### src/rtl/hazard_pkg.sv
// hazard_pkg: shared constants for the ID-stage scoreboard hazard unit.
//   LAT_*      : producer latency codes presented on id_lat by the decoder.
//   NUM_REGS   : number of tracked GPR slots for the default index width.
//   READY_*    : countdown value at or below which a consumer may proceed.
package hazard_pkg;

  // Extra cycles before a producer's result can be forwarded into EXE.
  localparam int unsigned LAT_ALU  = 0;
  localparam int unsigned LAT_LOAD = 1;
  localparam int unsigned LAT_SC   = 1;

  // Default register index width of the MIPS register file.
  localparam int unsigned DEF_REG_W = 5;
  localparam int unsigned NUM_REGS  = 2 ** DEF_REG_W;

  // An EXE consumer can take the value off the forwarding path one cycle
  // earlier than a branch that compares operands inside ID.
  localparam int unsigned READY_EXE = 1;
  localparam int unsigned READY_ID  = 0;

endpackage

### src/rtl/hazard_reg_counter.sv
// hazard_reg_counter: one saturating-at-zero countdown slot.
// Ports:
//   clk, rst_n : clock, synchronous active-low reset
//   clr        : clear to zero (flush), beats load and dec
//   load       : load load_val, beats dec
//   load_val   : value to load
//   dec        : decrement by one when nonzero
//   cnt        : current count
module hazard_reg_counter
  import hazard_pkg::*;
#(
  parameter int unsigned W = 3
) (
  input  logic         clk,
  input  logic         rst_n,
  input  logic         clr,
  input  logic         load,
  input  logic [W-1:0] load_val,
  input  logic         dec,
  output logic [W-1:0] cnt
);

  logic [W-1:0] cnt_r;

  // Countdown register: reset > clear > load > decrement > hold.
  always_ff @(posedge clk) begin
    if (!rst_n) begin
      cnt_r <= {W{1'b0}};
    end else if (clr) begin
      cnt_r <= {W{1'b0}};
    end else if (load) begin
      cnt_r <= load_val;
    end else if (dec && (cnt_r != {W{1'b0}})) begin
      cnt_r <= cnt_r - W'(1);
    end else begin
      cnt_r <= cnt_r;
    end
  end

  assign cnt = cnt_r;

endmodule

### src/rtl/hazard_scoreboard.sv
// hazard_scoreboard: per-register countdown scoreboard for the ID stage.
// Each GPR has a counter loaded with (latency+1) when a writer issues; a
// reader stalls until the counter reaches its readiness threshold (<=1 for an
// EXE consumer fed by forwarding, ==0 for a branch resolved in ID). A separate
// counter tracks divider occupancy for HI/LO users.
// Ports:
//   clk, rst_n            : clock, synchronous active-low reset
//   id_valid              : ID holds a real instruction
//   id_rs/id_rt(+_used)   : source indices and whether they are read
//   id_is_branch          : operands needed in ID
//   id_wreg/id_dst/id_lat : destination write, index, extra latency
//   id_is_div/id_uses_hilo: divider start / HI-LO access
//   mem_stall             : pipeline frozen by memory
//   flush                 : kill all in-flight instructions
//   stall                 : hold PC and IF/ID, bubble into EXE
//   issue                 : instruction leaves ID this cycle
//   div_busy              : divider occupied
//   stall_cycles          : saturating count of hazard-stall cycles
module hazard_scoreboard
  import hazard_pkg::*;
#(
  parameter int unsigned REG_W      = 5,
  parameter int unsigned MAX_LAT    = 3,
  parameter int unsigned LAT_W      = 3,
  parameter int unsigned DIV_CYCLES = 32,
  parameter int unsigned PERF_W     = 32
) (
  input  logic              clk,
  input  logic              rst_n,
  input  logic              id_valid,
  input  logic [REG_W-1:0]  id_rs,
  input  logic [REG_W-1:0]  id_rt,
  input  logic              id_rs_used,
  input  logic              id_rt_used,
  input  logic              id_is_branch,
  input  logic              id_wreg,
  input  logic [REG_W-1:0]  id_dst,
  input  logic [LAT_W-1:0]  id_lat,
  input  logic              id_is_div,
  input  logic              id_uses_hilo,
  input  logic              mem_stall,
  input  logic              flush,
  output logic              stall,
  output logic              issue,
  output logic              div_busy,
  output logic [PERF_W-1:0] stall_cycles
);

  localparam int unsigned REGS  = 2 ** REG_W;
  localparam int unsigned DIV_W = $clog2(DIV_CYCLES + 1);

  logic [LAT_W-1:0]  cnt_s [REGS];
  logic [DIV_W-1:0]  div_cnt_s;
  logic [LAT_W-1:0]  load_val_s;
  logic [LAT_W-1:0]  rs_cnt_s;
  logic [LAT_W-1:0]  rt_cnt_s;
  logic              issue_go_s;
  logic              rs_haz_s;
  logic              rt_haz_s;
  logic              hilo_haz_s;
  logic              stall_s;
  logic              issue_s;
  logic [PERF_W-1:0] perf_r;

  // A source is hazardous while its producer's countdown is above the
  // threshold for where the operand is consumed.
  function automatic logic src_hazard(input logic used, input logic nonzero,
                                      input logic [LAT_W-1:0] cnt,
                                      input logic is_branch);
    logic haz;
    haz = 1'b0;
    if (used && nonzero) begin
      if (is_branch) begin
        haz = (cnt > LAT_W'(READY_ID));
      end else begin
        haz = (cnt > LAT_W'(READY_EXE));
      end
    end else begin
      haz = 1'b0;
    end
    return haz;
  endfunction

  // A flush kills an instruction issuing in the same cycle, so it never
  // reaches the scoreboard.
  assign issue_go_s = issue_s && !flush;
  assign load_val_s = id_lat + LAT_W'(1);

  // Register 0 is hard-wired to zero and never produces a hazard.
  assign cnt_s[0] = {LAT_W{1'b0}};

  for (genvar r = 1; r < REGS; r++) begin : g_gpr
    hazard_reg_counter #(.W(LAT_W)) u_cnt (
      .clk      (clk),
      .rst_n    (rst_n),
      .clr      (flush),
      .load     (issue_go_s && id_wreg && (id_dst == REG_W'(r))),
      .load_val (load_val_s),
      .dec      (!mem_stall),
      .cnt      (cnt_s[r])
    );
  end

  // The divider keeps running while memory freezes the pipeline.
  hazard_reg_counter #(.W(DIV_W)) u_div_cnt (
    .clk      (clk),
    .rst_n    (rst_n),
    .clr      (flush),
    .load     (issue_go_s && id_is_div),
    .load_val (DIV_W'(DIV_CYCLES)),
    .dec      (1'b1),
    .cnt      (div_cnt_s)
  );

  assign rs_cnt_s = cnt_s[id_rs];
  assign rt_cnt_s = cnt_s[id_rt];

  // Hazard detection and stall/issue decode from current scoreboard state.
  always_comb begin
    rs_haz_s   = src_hazard(id_rs_used, (id_rs != {REG_W{1'b0}}), rs_cnt_s, id_is_branch);
    rt_haz_s   = src_hazard(id_rt_used, (id_rt != {REG_W{1'b0}}), rt_cnt_s, id_is_branch);
    hilo_haz_s = (id_uses_hilo || id_is_div) && (div_cnt_s != {DIV_W{1'b0}});
    stall_s    = rst_n && id_valid && (rs_haz_s || rt_haz_s || hilo_haz_s);
    issue_s    = rst_n && id_valid && !stall_s && !mem_stall;
  end

  // Stall performance counter: counts hazard stalls only, saturates, and
  // survives a flush.
  always_ff @(posedge clk) begin
    if (!rst_n) begin
      perf_r <= {PERF_W{1'b0}};
    end else if (stall_s && !mem_stall && (perf_r != {PERF_W{1'b1}})) begin
      perf_r <= perf_r + PERF_W'(1);
    end else begin
      perf_r <= perf_r;
    end
  end

  assign stall        = stall_s;
  assign issue        = issue_s;
  assign div_busy     = (div_cnt_s != {DIV_W{1'b0}});
  assign stall_cycles = perf_r;

endmodule

### config.mk
export PLATFORM = ihp-sg13g2
export DESIGN_NAME = hazard_scoreboard
export DESIGN_NICKNAME = d
export VERILOG_FILES = /design/src/rtl/hazard_pkg.sv /design/src/rtl/hazard_reg_counter.sv /design/src/rtl/hazard_scoreboard.sv
export SDC_FILE = /design/constraint.sdc
export NUM_CORES = 1
export LEC_CHECK = 0
export BUFFER_PORTS_ARGS = -buffer_cell sg13g2_buf_1
export CORE_ASPECT_RATIO = 1.25
export CORE_MARGIN = 22
export CORE_UTILIZATION = 54
export CTS_CLUSTER_DIAMETER = 40
export DETAILED_ROUTE_END_ITERATION = 16
export PLACE_DENSITY = 0.82
export SLEW_MARGIN = 40
export SYNTH_ARGS = -nofsm -noshare
export SYNTH_HDL_FRONTEND = slang
export SYNTH_SLANG_ARGS = --single-unit
### constraint.sdc
create_clock -name clk -period 2.5 [get_ports clk]
set_input_delay 0.5 -clock clk [delete_from_list [all_inputs] [get_ports clk]]
set_output_delay 0.5 -clock clk [all_outputs]
set_load 0.02 [all_outputs]
After elaboration in Yosys (flattened, before gate mapping). Index checks and enable logic that the tools add are counted.

Bits in registers: 131. Input bits: 29. Word-level logic and storage cells: 331.

$add $sub $neg: 34. $lt $le $gt $ge: 6. Equal/unequal tests: 32. Multiplexer cells: 74. Bitwise logic cells: 3. Reductions and logical operators: 148.

Operators by type and width (number): 2-to-1 mux 3 bit (66); nonzero test 3 bit (31); subtractor 3 x 1 -> 3 bit (second input constant) (31); equality test 5 bit (second input constant) (16); logical AND 1 bit (74); nonzero test 2 bit (32); equality test 5 x 4 -> 1 bit (second input constant) (8); adder 32 x 1 -> 32 bit (second input constant) (1); != test 32 bit (second input constant) (1); binary-select mux 3 bit (select 5 bit) (2); equality test 5 x 3 -> 1 bit (second input constant) (4); greater-or-equal comparator 6 bit (second input constant) (2); greater-than comparator 3 x 1 -> 1 bit (second input constant) (4); 2-to-1 mux 6 bit (2); inverter 5 -> 6 bit (2); equality test 5 x 2 -> 1 bit (second input constant) (2); nonzero test 5 bit (2); nonzero test 6 bit (1); subtractor 6 x 1 -> 6 bit (second input constant) (1); equality test 5 x 1 -> 1 bit (second input constant) (1); 2-to-1 mux 1 bit (4); adder 3 x 1 -> 3 bit (second input constant) (1); zero test 1 bit (3); logical OR 1 bit (3); 3 further kinds (3).

Logic depth before layout (Yosys ltp). Gate-level depths: netlist of run 1.

Depth in word-level cells: 17. Depth in mapped cells: 14.

Cells and area by module. Synthesis of run 1 repeated with hierarchy kept, for this count alone.

Cells, all modules: 1187. Area, all modules: 17238.5 sq um.

Modules (own cells, without submodules): hazard_reg_counter (g_gpr[10].u_cnt ...) (times used 31, cells each 22, area an instance 326.6 sq um); hazard_scoreboard (times used 1, cells each 459, area an instance 6448.3 sq um); hazard_reg_counter (u_div_cnt) (times used 1, cells each 46, area an instance 665.9 sq um).

Worst setup path before layout of run 1. No wires, ideal clock.

Path kind: input to output. Start point: input id_rs[1]. End point: output issue. Arrival time: 1864 ps. Required time: 2000 ps. Path slack: 136 ps. Cell stages on the path: 11. Path buffers: 5. Cell sequence: buf_8 -> buf_16 -> mux4_1 -> a221oi_1 -> a22oi_1 -> a21o_1 -> a221oi_1 -> buf_8 -> buf_8 -> buf_2 -> and2_1.

Longest elaborated chain between the ends: 13. Elaborated cells on any way between the ends: 16.

Ends and longest elaborated chain: from (decl) (line hazard_scoreboard.sv:31) `input logic [REG_W-1:0] id_rs,`; inverter 5 -> 6 bit (not written as such) (line hazard_scoreboard.sv:115) `assign rs_cnt_s = cnt_s[id_rs];`; binary-select mux 3 bit (select 5 bit) (line hazard_scoreboard.sv:115); 2-to-1 mux 3 bit (not written as such) (2 in series) (line hazard_scoreboard.sv:115); greater-than comparator 3 x 1 -> 1 bit (on tied branches) (line hazard_scoreboard.sv:76, hazard_scoreboard.sv:74); 2-to-1 mux 1 bit (line hazard_scoreboard.sv:73) `if (is_branch) begin`; 2-to-1 mux 1 bit * (line hazard_scoreboard.sv:72) `if (used && nonzero) begin`; logical OR 1 bit * (2 in series) (line hazard_scoreboard.sv:123) `stall_s = rst_n && id_valid && (rs_haz_s || rt_haz_s || hilo_haz_s);`; logical AND 1 bit * (line hazard_scoreboard.sv:123); zero test 1 bit * (line hazard_scoreboard.sv:124) `issue_s = rst_n && id_valid && !stall_s && !mem_stall;`; logical AND 1 bit * (2 in series) (line hazard_scoreboard.sv:124); to (decl) (line hazard_scoreboard.sv:44) `output logic issue,`.

Mark *: on every way between the ends. The rest lies on a longest branch, timed or not. The select of a mux whose other input is x is not followed.

Final worst setup path of run 1. Same ends and word-level chain as after synthesis.

==> summary.txt, run 1 <==
Outcome
  • Status: complete, but fails checks
  • Failing checks: fanout limit

STA
  • Slew headroom: between 80 and 90%
  • Final worst-path cycle share: between 90% and 100%
  • Pins over their fanout limit: 1
  • Setup ws final: roughly 86 ps
  • Worst Skew: about 15 ps
  • Hold Slack: about 320 ps
  • Fmax: ~0.41 GHz
  • Final min period: 2410 ps
  • Max-slew violation count: 0
  • Endpoints failing setup: 0
  • Final Hold Fails: 0
  • Unrepaired setup endpoints after global routing: no
  • Slew @ Worst Pin: ~460 ps

Place
  • Final GP Congestion: about 0.53
  • Placed inst area: 17,500 um^2
  • Pre-CTS setup slack: -1.20 ps
  • IO Port Bufs: 63
  • Post-DP HPWL: about 26,000 um

Logic synthesis
  • Post-synthesis average cell area: 15.4 um^2
  • Synth cell count leaders: dfrbpq_1, a21oi_1, nor3_1, buf_1, mux2_1
  • Predominant post-synthesis flop cell: dfrbpq_1
  • Synthesized instance count: around 1,100
  • Mapped Area: ~16,000 um^2
  • Top post-synthesis cells by area: dfrbpq_1, mux2_1, a21oi_1, nor3_1, mux4_1
  • Yosys cell types: 35
  • Seq cells post-synth: ~130
  • Most common cell in the netlist: dfrbpq_1
  • Yosys top cell area share: about two fifths
  • Synth warnings: 1
  • Sequential fraction of the synthesis area: about 40%
  • Synth area leader: dfrbpq_1

Power
  • Internal power: just under 0.005 W
  • Static Leak: about 780 nW
  • Psw: 0.00108 W
  • Flop pwr share: a little under half
  • Switching Share: 18.0%
  • Comb pwr share: between 7 and 8%
  • VDD IR max: ~7500 uV
  • Final Total Pwr: roughly 0.0060 W
  • Clock network fraction of total power: between 40% and 50%
  • Power density over cell area: roughly 310 nW/um^2

Clock network
  • Clk pin slew, worst setup/hold paths: roughly 20 ps
  • Root Buffer: buf_8
  • H-tree lvl count: 5
  • CTS Buf Count: ~50
  • Worst-Skew Late Latency: 380 ps
  • Worst-case clock buffer depth: 3
  • CTS tree: built
  • # clock sinks: 131

Floorplan
  • Core Footprint: between 20,000 and 30,000 um^2
  • Chip width: between 150 and 200 um
  • Die Span Y: 238 um
  • Num rows: between 50 and 60
  • Starting Density: between 50% and 60%
  • I/O pins: 64
  • Die Footprint: approximately 47,000 um^2
  • # Taps: 0

GRT
  • Antenna violations before repair: 0
  • Gr ovfl total: 0
  • Largest net degree at the start of global routing: 17
  • Vias in the first global route: 7,992
  • Total track usage: about a tenth
  • First-pass GRT wire length: approximately 53,000 um

Setup path
  • Arrival @ worst endpoint: ~1900 ps
  • Worst path cell trace: buf_1, buf_8, buf_1, mux4_1, a221oi_1, a22oi_1, a21o_1, a221oi_1, buf_4, and2_1, buf_2
  • Crit-path leading delay family: buffers and inverters
  • Buf/Inv on CP: 5
  • CP max-delay cell: a221oi_1
  • Startpoint types: input port
  • Worst endpoint required time: 2000 ps
  • Setup crit end kind: primary output
  • Crit Path Max Fanout: 8
  • Critical path class: input port to primary output
  • CP peak stage delay: around 170 ps

Routing
  • WL Metal4: 2820 um
  • Initial drt markers: approximately 520
  • Routed length on Metal2: approximately 18,000 um
  • Routed vias: about 8,500
  • Metal3 routed WL: between 10,000 and 15,000 um
  • DR WL/cell: ~26 um
  • Detailed Route WL: about 34,000 um
  • TritonRoute pass-1 iters: 5
  • Vias per cell: about 6.5
  • Antenna viol nets, final: 0
  • Top layer in use: Metal5
  • # DRC: 0

Hold path
  • Hold crit path type: flip-flop to flip-flop

Cells and area
  • Area Growth Syn to Fin: 18.0%
  • Post-route cell area: approximately 19,000 um^2
  • Nets: around 1,300
  • Final core occ: between 60% and 70%
  • Share of cells above drive strength 1: under 10%
  • # diodes: 0

Job
  • Max_cap viols: 0
==> tightest hold or removal path: cells and delay by family (launching register included) <==
family | cells | cell delay, ps
flops | 1 | 190
compound gates | 1 | 50
simple gates | 1 | 40
==> layout by cell type, fill, tap and decap left out, drive strengths merged <==
| cell | synthesis | routed |
|---|---|---|
| buf | 114 | 230 |
| dfrbpq | 131 | 131 |
| tiehi | 1 | 131 |
| a21oi | 99 | 99 |
| nor3 | 95 | 95 |
| mux2 | 90 | 90 |
| nor2 | 84 | 84 |
| o21ai | 81 | 81 |
| nand3 | 65 | 65 |
| nand2 | 61 | 61 |
| inv | 41 | 44 |
| and2 | 34 | 34 |
| nand4 | 28 | 28 |
| a221oi | 25 | 25 |
| mux4 | 20 | 20 |
| or3 | 19 | 19 |
| nor2b | 16 | 16 |
| nand2b | 13 | 13 |
| nand3b | 12 | 12 |
| or2 | 5 | 5 |
| and4 | 5 | 5 |
| and3 | 4 | 4 |
| nor4 | 3 | 3 |
| a22oi | 2 | 2 |
| or4 | 2 | 2 |
| xnor2 | 2 | 2 |
| a21o | 1 | 1 |
| xor2 | 1 | 1 |
==> repair_timing <==
action | 4_1_cts | 5_1_grt
setup buffers | 0 | 2
pin swaps | 0 | 1
endpoints found under the hold margin | 0 | 0
endpoints found under the setup margin | 1 | 2
hold buffers | 0 | 0
gates resized for setup | 1 | 10
==> through the flow <==
| step | cells | setup TNS [ps] |
|---|---|---|
| final | 1303 | 0 |
| after global routing | 1303 | 0 |
| after CTS | 1301 | 0 |
| after detailed placement | 1249 | -2.45 |
| after global placement | 1249 | 0 |
| after floorplan | 1184 | 0 |
==> state kept, by name (all words and copies together), names as in the netlist <==
name,flops
g_gpr.u_cnt.cnt,93
stall_cycles,32
u_div_cnt.cnt,6
==> logic make-up after synthesis <==
group	Yosys count	share of synthesized area (%)
multiplexers	110	14.8
AO/OA/AOI/OAI	208	12.5
buffers and inverters	155	7.90
other	1	0.0448
AND/OR/NAND/NOR	446	24.8
flip-flops	131	39.6
XOR/XNOR	3	0.269
==> power groups by stage <==
stage | sequential [W] | clock [W] | combinational, W
global route | 0.00286 | 0.00281 | 0.000494
global placement | 0.00288 | 0 | 0.000425
detailed placement | 0.00288 | 0 | 0.000434
CTS | 0.00286 | 0.00270 | 0.000437
floorplan | 0.00288 | 0 | 0.000338
finish | 0.00286 | 0.00268 | 0.000453
==> per-layer routing <==
metal   vias up  GRT usage, %
Metal5        -             0
Metal4       10         0.889
Metal3      403          13.3
Metal1     4242             -
Metal2     3834          26.2
==> area by class of cell <==
class	instances	area, um^2
clock inverters	3	16.3
tie cells	131	951
multi-input cells	767	8490
fillers	1490	10700
repair buffers	181	1500
clock buffers	49	1500
inverters	41	227
flip-flops and latches	131	6420
==> final timing paths <==
check	from	endpoint	slack (ps)	cells after the start
max	id_rs[1]	issue	90	11
min	u_div_cnt.cnt[5]	u_div_cnt.cnt[4]	320	2
max reg2reg	g_gpr[6].u_cnt.cnt[1]	g_gpr[5].u_cnt.cnt[1]	360	13
min reg2reg	u_div_cnt.cnt[5]	u_div_cnt.cnt[4]	320	2
Note: power is estimated with default switching activity, not from simulation.
==> run 2, diff against run 1 <==
--- a/config.mk
+++ b/config.mk
@@ -5,13 +5,13 @@
 export SDC_FILE = /design/constraint.sdc
 export NUM_CORES = 1
 export LEC_CHECK = 0
+export ABC_AREA = 1
 export BUFFER_PORTS_ARGS = -buffer_cell sg13g2_buf_1
 export CORE_ASPECT_RATIO = 1.25
-export CORE_MARGIN = 22
 export CORE_UTILIZATION = 54
 export CTS_CLUSTER_DIAMETER = 40
 export DETAILED_ROUTE_END_ITERATION = 16
-export PLACE_DENSITY = 0.82
+export PLACE_DENSITY = 0.81
 export SLEW_MARGIN = 40
 export SYNTH_ARGS = -nofsm -noshare
 export SYNTH_HDL_FRONTEND = slang
==> run 2 against run 1 <==
  * The flow still finishes with violations (fanout limit)
  * Via count is 21% higher
  * Cell area is 7.7% higher
  * Fmax is 2.3% lower
  * Clock power hardly changed
  * Worst hold slack worse by 10 ps
  * First-iteration DRC count is 61% higher
  * Highest routed layer unchanged
==> summary.txt, run 2 <==
Logic synthesis
  • Top post-synthesis cells by area: dfrbpq_1, nand2_1, a21oi_1, nor2_1, nand3_1
  • Synthesized instance count: 1,377 (+31%)
  • Most common cell in the netlist: nand2_1
  • Synth cell count leaders: nand2_1, a21oi_1, nor2_1, inv_1, dfrbpq_1
  • Post-synthesis average cell area: 12.4 um^2 (-19%)
  • Sequential fraction of the synthesis area: 37.5% (-2.1 points)
  • Synth warnings: 1 (unchanged)
  • Synth area leader: dfrbpq_1
  • Predominant post-synthesis flop cell: dfrbpq_1
  • Seq cells post-synth: 131 (unchanged)
  • Yosys cell types: 37 (+5.7%)
  • Mapped Area: 17,100 um^2 (+5.6%)
  • Yosys top cell area share: 37.5% (-2.1 points)

Power
  • Static Leak: 761 nW (-2.1%)
  • Psw: 0.00121 W (+12%)
  • Switching Share: 19.6% (+1.6 points)
  • VDD IR max: 5220 uV (-30%)
  • Flop pwr share: 47.2% (-0.5 points)
  • Clock network fraction of total power: 43.4% (-1.4 points)
  • Comb pwr share: 9.3% (+1.7 points)
  • Internal power: 0.00498 W (+1.4%)
  • Power density over cell area: 301 nW/um^2 (-4.0%)

Setup path
  • CP max-delay cell: dfrbpq_1
  • Arrival @ worst endpoint: 2720 ps (+810 ps)
  • CP peak stage delay: 250 ps (+80 ps)
  • Worst-case reg-to-reg path depth: 25 (+12)
  • Critical path class: flip-flop to flip-flop
  • Worst setup path end: stall_cycles[14]
  • Worst endpoint required time: 2750 ps (+750 ps)
  • Setup crit end kind: flip-flop
  • Startpoint types: flip-flop
  • Worst Setup SP: stall_cycles[0]
  • Crit Path Max Fanout: 6 (-2)
  • Worst r2r dst: stall_cycles[14]
  • Most common cell on crit path: buf_1
  • R2R Path Start: stall_cycles[0]
  • Worst R2R Setup Slack: 30 ps (-330 ps)

Cells and area
  • Commonest non-fill, non-tap cell in the layout: nand2_1
  • Most frequent cells in the layout: nand2_1, buf_1, a21oi_1
  • Max reg flops: 93 (unchanged)
  • # diodes: 0 (unchanged)
  • Share of cells above drive strength 1: 7.52% (+1.0 points)
  • Post-route cell area: 20,600 um^2 (+7.7%)
  • Filler cell count: 1,640 (+10%)
  • Area Growth Syn to Fin: 20.3%
  • Nets: 1,730 (+30%)

Floorplan
  • Num rows: 52 (+2.0%)
  • Starting Density: 54.9% (+0.57 points)
  • Core Footprint: 31,100 um^2 (+4.5%)
  • Chip width: 194 um (-2.4%)
  • I/O pins: 64 (unchanged)
  • Die Span Y: 234 um (-1.5%)
  • # Taps: 0 (unchanged)
  • Die Footprint: 45,400 um^2 (-3.9%)

Outcome
  • Failing checks: fanout limit
  • Status: complete, but fails checks

GRT
  • Global routing usage on Metal3: 16.5% (+3.2 points)
  • Vias in the first global route: 9,478 (+19%)
  • Grt peak-use layer: Metal2
  • Grt Metal2 use: 31.4% (+5.2 points)
  • Total track usage: 11.8% (+2.1 points)
  • Gr ovfl total: 0 (unchanged)
  • Antenna violations before repair: 0 (unchanged)
  • Grt Metal4 use: 0.554% (-0.33 points)
  • First-pass GRT wire length: 62,200 um (+18%)
  • Largest net degree at the start of global routing: 17 (unchanged)

Place
  • IO Port Bufs: 63 (unchanged)
  • Post-DP HPWL: 30,500 um (+17%)
  • Final GP Congestion: 0.540 (+1.8%)
  • Placed inst area: 18,800 um^2 (+7.2%)

Clock network
  • Root Buffer: buf_8
  • CTS tree: built
  • H-tree lvl count: 5 (unchanged)
  • Hold buffers post-CTS: 0 (unchanged)
  • # clock sinks: 131 (unchanged)
  • Worst-case clock buffer depth: 3 (unchanged)
  • Clk pin slew, worst setup/hold paths: 30 ps (about the same)
  • CTS Buf Count: 49 (unchanged)
  • Worst-Skew Late Latency: 370 ps (about the same)

STA
  • Worst Skew: 5.48 ps (-9.14 ps)
  • Slew @ Worst Pin: 418 ps (-41.5 ps)
  • Final min period: 2470 ps (+56.1 ps)
  • Fmax: 0.405 GHz (-2.3%)
  • Pins over their fanout limit: 1 (unchanged)
  • Slew headroom: 83.3% (+1.7 points)
  • Max-slew violation count: 0 (unchanged)
  • TNS Setup: 0 ps (unchanged)
  • Final worst-path cycle share: 98.8% (+2.2 points)
  • Endpoints failing setup: 0 (unchanged)
  • Final Hold Fails: 0 (unchanged)

Routing
  • WL Metal4: 3980 um (+41%)
  • Initial drt markers: 840 (+61%)
  • Metal3 routed WL: 16,100 um (+21%)
  • Routed vias: 10,284 (+21%)
  • DR WL/cell: 23.9 um (-8.4%)
  • Detailed Route WL: 40,700 um (+20%)
  • Vias per cell: 6.04 (-7.3%)
  • Antenna viol nets, final: 0 (unchanged)
  • # DRC: 0 (unchanged)
  • TritonRoute pass-1 iters: 5 (unchanged)
  • Routed length on Metal2: 20,600 um (+15%)

Hold path
  • Hold crit path type: flip-flop to flip-flop

Job
  • Max_cap viols: 0 (unchanged)
[run 2: through the flow]
stage	std cells	hold WS, ps	util, %	total power [W]	worst slack (ps)
after floorplan	1507	284	-	0.00333	363
after global placement	1621	298	60.4	0.00350	-116
after detailed placement	1621	306	60.4	0.00351	-244
after CTS	1673	313	65.3	0.00620	25.5
after global routing	1702	336	66.1	0.00638	-99.0
final	1702	309	66.1	0.00620	30.1
[run 2: critical path, delay by kind of cell, from the launching register on]
kind                   cells  cell delay, ps
DFF                        1             250
buffers and inverters     19            1300
AOI/OAI and AO/OA          1              90
and+or+nand+nor            5             690
[run 2: layout make-up]
type	count	area [um^2]	area share (%)
clock buffers	49	1500	7.31
clock inverters	3	16.3	0.0794
inverters	153	867	4.22
multi-input cells	1015	9020	43.8
flip-flops and latches	131	6420	31.2
tie cells	131	951	4.62
repair buffers	220	1800	8.74
[run 2: worst min-delay path by stage]
stage / from / to / slack (ps) / cells past startpoint
floorplan: u_div_cnt.cnt[0] / u_div_cnt.cnt[1] / 280 / 2
global placement: stall_cycles[3] / stall_cycles[3] / 300 / 2
detailed placement: u_div_cnt.cnt[0] / u_div_cnt.cnt[1] / 310 / 2
CTS: g_gpr[1].u_cnt.cnt[2] / g_gpr[1].u_cnt.cnt[2] / 310 / 2
global route: g_gpr[19].u_cnt.cnt[2] / g_gpr[19].u_cnt.cnt[2] / 340 / 2
finish: g_gpr[1].u_cnt.cnt[2] / g_gpr[1].u_cnt.cnt[2] / 310 / 2
[run 2: power by group through the flow]
| stage | clock (W) | combinational (W) | sequential, W |
|---|---|---|---|
| after floorplan | 0 | 0.000382 | 0.00295 |
| after global placement | 0 | 0.000551 | 0.00294 |
| after detailed placement | 0 | 0.000561 | 0.00295 |
| after CTS | 0.00271 | 0.000568 | 0.00292 |
| after global routing | 0.00281 | 0.000642 | 0.00293 |
| final | 0.00269 | 0.000579 | 0.00293 |
[run 2: cell families (layout without fill, tap and decap cells)]
family	after synthesis	count (layout)	synth area share, %
AO/OA/AOI/OAI	275	275	14.8
XOR/XNOR	44	44	3.74
buffers and inverters	230	425	9.80
flip-flops	131	131	37.5
multiplexers	1	1	0.106
other	1	131	0.0425
AND/OR/NAND/NOR	695	695	33.9
[run 2: repair_timing]
action | CTS | global route
setup buffers | 0 | 29
setup endpoints to repair | 0 | 58
resized for setup | 0 | 8
[run 2: routing by layer]
layer	vias up	part of all wire (%)
Metal1	5128	-
Metal2	4602	51
Metal3	550	40
Metal4	4	9.8
Metal5	-	0.054
==> run 3, diff against run 2 <==
==> constraint.sdc (replaced) <==
create_clock -name clk -period 2.5 [get_ports clk]
set_input_delay 0.375 -clock clk [delete_from_list [all_inputs] [get_ports clk]]
set_output_delay 0.375 -clock clk [all_outputs]
set_load 0.02 [all_outputs]
==> run 3 against run 2 <==
  * The flow still finishes with violations (fanout limit)
  * Critical path depth down 11
  * Combinational power down 2%
  * Fmax up 0.88%
  * Critical path type unchanged
  * Critical endpoint is now stall_cycles[23]
  * Count of clock-buffer cells in the layout unchanged
  * Cell area down 2.0%
  * Largest cell class unchanged
  * Sequential power about the same
  * Total power down 0.27%
  * Die area unchanged
  * Sequential share of layout area up 0.65 points
==> summary.txt, run 3 (same netlist as run 2, synthesis figures left out) <==
GRT
  • First-pass GRT wire length: 61,400 um (-1.3%)
  • Largest net degree at the start of global routing: 17 (unchanged)
  • Grt Metal4 use: 0.478% (-0.076 points)
  • Grt peak-use layer: Metal2
  • Total track usage: 11.6% (-0.17 points)
  • Vias in the first global route: 9,269 (-2.2%)
  • Grt Metal2 use: 30.6% (-0.84 points)
  • Antenna violations before repair: 0 (unchanged)
  • Gr ovfl total: 0 (unchanged)
  • Global routing usage on Metal3: 16.6% (+0.12 points)

Routing
  • Antenna viol nets, final: 0 (unchanged)
  • # DRC: 0 (unchanged)
  • TritonRoute pass-1 iters: 5 (unchanged)
  • Vias per cell: 6.10 (+1.0%)
  • Routed vias: 10,138 (-1.4%)
  • Detailed Route WL: 39,600 um (-2.7%)
  • Initial drt markers: 704 (-16%)
  • DR WL/cell: 23.8 um (-0.30%)

Cells and area
  • Max reg flops: 93 (unchanged)
  • Area Growth Syn to Fin: 17.9%
  • Final core occ: 64.7% (-1.4 points)
  • Commonest non-fill, non-tap cell in the layout: nand2_1
  • Layout Cells excl Fill: 1,661 (-2.4%)
  • Most frequent cells in the layout: nand2_1, a21oi_1, buf_1
  • Nets: 1,689 (-2.4%)
  • # diodes: 0 (unchanged)
  • Share of cells above drive strength 1: 6.92% (-0.60 points)

Setup path
  • Arrival @ worst endpoint: 2680 ps (-40 ps)
  • Worst r2r dst: stall_cycles[23]
  • Worst Setup SP: stall_cycles[0]
  • R2R Path Start: stall_cycles[0]
  • Critical path class: flip-flop to flip-flop
  • Worst R2R Setup Slack: 50 ps (+20 ps)
  • Worst-case reg-to-reg path depth: 14 (-44%)
  • Startpoint types: flip-flop
  • Crit Path Max Fanout: 7 (+1)
  • Worst endpoint required time: 2730 ps (-20 ps)
  • Setup crit end kind: flip-flop

STA
  • Max-slew violation count: 0 (unchanged)
  • Final worst-path cycle share: 97.9% (-0.86 points)
  • Final min period: 2450 ps (-21.5 ps)
  • Hold Slack: 242 ps (-67.6 ps)
  • Final Hold Fails: 0 (unchanged)
  • Endpoints failing setup: 0 (unchanged)
  • Worst Skew: 6.88 ps (+1.39 ps)
  • Fmax: 0.408 GHz (+0.88%)
  • Slew @ Worst Pin: 375 ps (-43.1 ps)
  • Slew headroom: 85.0% (+1.7 points)
  • Pins over their fanout limit: 1 (unchanged)

Hold path
  • Hold path depth: 3 (+1)
  • Hold crit path type: input port to flip-flop
  • Hold Crit Start: id_is_div
  • Hold endpoint: u_div_cnt.cnt[5]

Place
  • Placed insts: 1,601 (-1.2%)
  • Final GP Congestion: 0.529 (-2.1%)
  • Post-DP HPWL: 30,300 um (-0.63%)
  • IO Port Bufs: 63 (unchanged)

Floorplan
  • Chip width: 194 um (unchanged)
  • Die Footprint: 45,400 um^2 (unchanged)
  • Num rows: 52 (unchanged)
  • Die Span Y: 234 um (unchanged)
  • I/O pins: 64 (unchanged)
  • Core Footprint: 31,100 um^2 (unchanged)
  • # Taps: 0 (unchanged)
  • Starting Density: 54.9% (unchanged)

Clock network
  • Worst-case clock buffer depth: 3 (unchanged)
  • H-tree lvl count: 5 (unchanged)
  • Clk pin slew, worst setup/hold paths: 20 ps (about the same)
  • Root Buffer: buf_8
  • # clock sinks: 131 (unchanged)
  • CTS tree: built
  • Worst-Skew Late Latency: 370 ps (about the same)
  • CTS Buf Count: 49 (unchanged)

Outcome
  • Failing checks: fanout limit
  • Status: complete, but fails checks

Power
  • Static Leak: 778 nW (+2.3%)
  • Final Total Pwr: 0.00618 W (-0.27%)
  • Power density over cell area: 307 nW/um^2 (+1.8%)
  • VDD IR max: 5840 uV (+12%)

Job
  • Max_cap viols: 0 (unchanged)
[run 3: changes by cell type in the layout (fill, tap and decap cells not counted), sizes merged]
cell and delta:
buf -41
[run 3: worst max-delay path, cell delays in order, from the launching register on]
cell,delay [ps]
dfrbpq_1,270
nand3_1,180
nor3_1,180
nand4_1,230
nor3_2,140
nand4_1,210
nor3_1,180
nand4_1,130
nor3_1,130
nand4_1,120
buf_2,150
nand2_1,70
buf_2,140
nand2_1,100
a21oi_1,90
[run 3: through the flow]
stage	TNS [ps]	instance area, um^2	setup slack, ps
6_report	0	20100	51.6
5_1_grt	-1180	20100	-105
4_1_cts	0	20000	79.9
3_5_place_dp	-10510	18500	-241
3_3_place_gp	-3510	18500	-132
2_1_floorplan	0	18000	488
[run 3: power breakdown]
group | internal [W] | total (W) | switching (W)
combinational | 0.000175 | 0.000565 | 0.000391
clock | 0.00190 | 0.00269 | 0.000793
sequential | 0.00290 | 0.00292 | 0.0000238
total | 0.00497 | 0.00618 | 0.00121
[run 3: area by class of cell]
cell class | count | area [um^2]
clock buffers | 49 | 1500
clock inverters | 3 | 16.3
fillers | 1672 | 11000
inverters | 153 | 867
multi-input cells | 1015 | 9000
flip-flops and latches | 131 | 6420
tie cells | 131 | 951
repair buffers | 179 | 1390
[run 3: per-layer routing]
metal	up-vias	routed length, um
Metal5	-	87
Metal4	15	3210
Metal3	518	15900
Metal2	4564	20400
Metal1	5041	-
[run 3: worst max path at each step]
stage	endpoint	slack, ps
floorplan	g_gpr[2].u_cnt.cnt[0]	490
global placement	g_gpr[28].u_cnt.cnt[0]	-130
detailed placement	g_gpr[18].u_cnt.cnt[1]	-240
CTS	stall_cycles[23]	80
global route	stall_cycles[23]	-110
finish	stall_cycles[23]	50
[run 3: what timing repair did]
action                     4_1_cts  5_1_grt
hold endpoints to repair         0        0
hold buffers                     0        0
setup endpoints to repair        0       79
setup buffers                    0        8
gates resized for setup          0        4
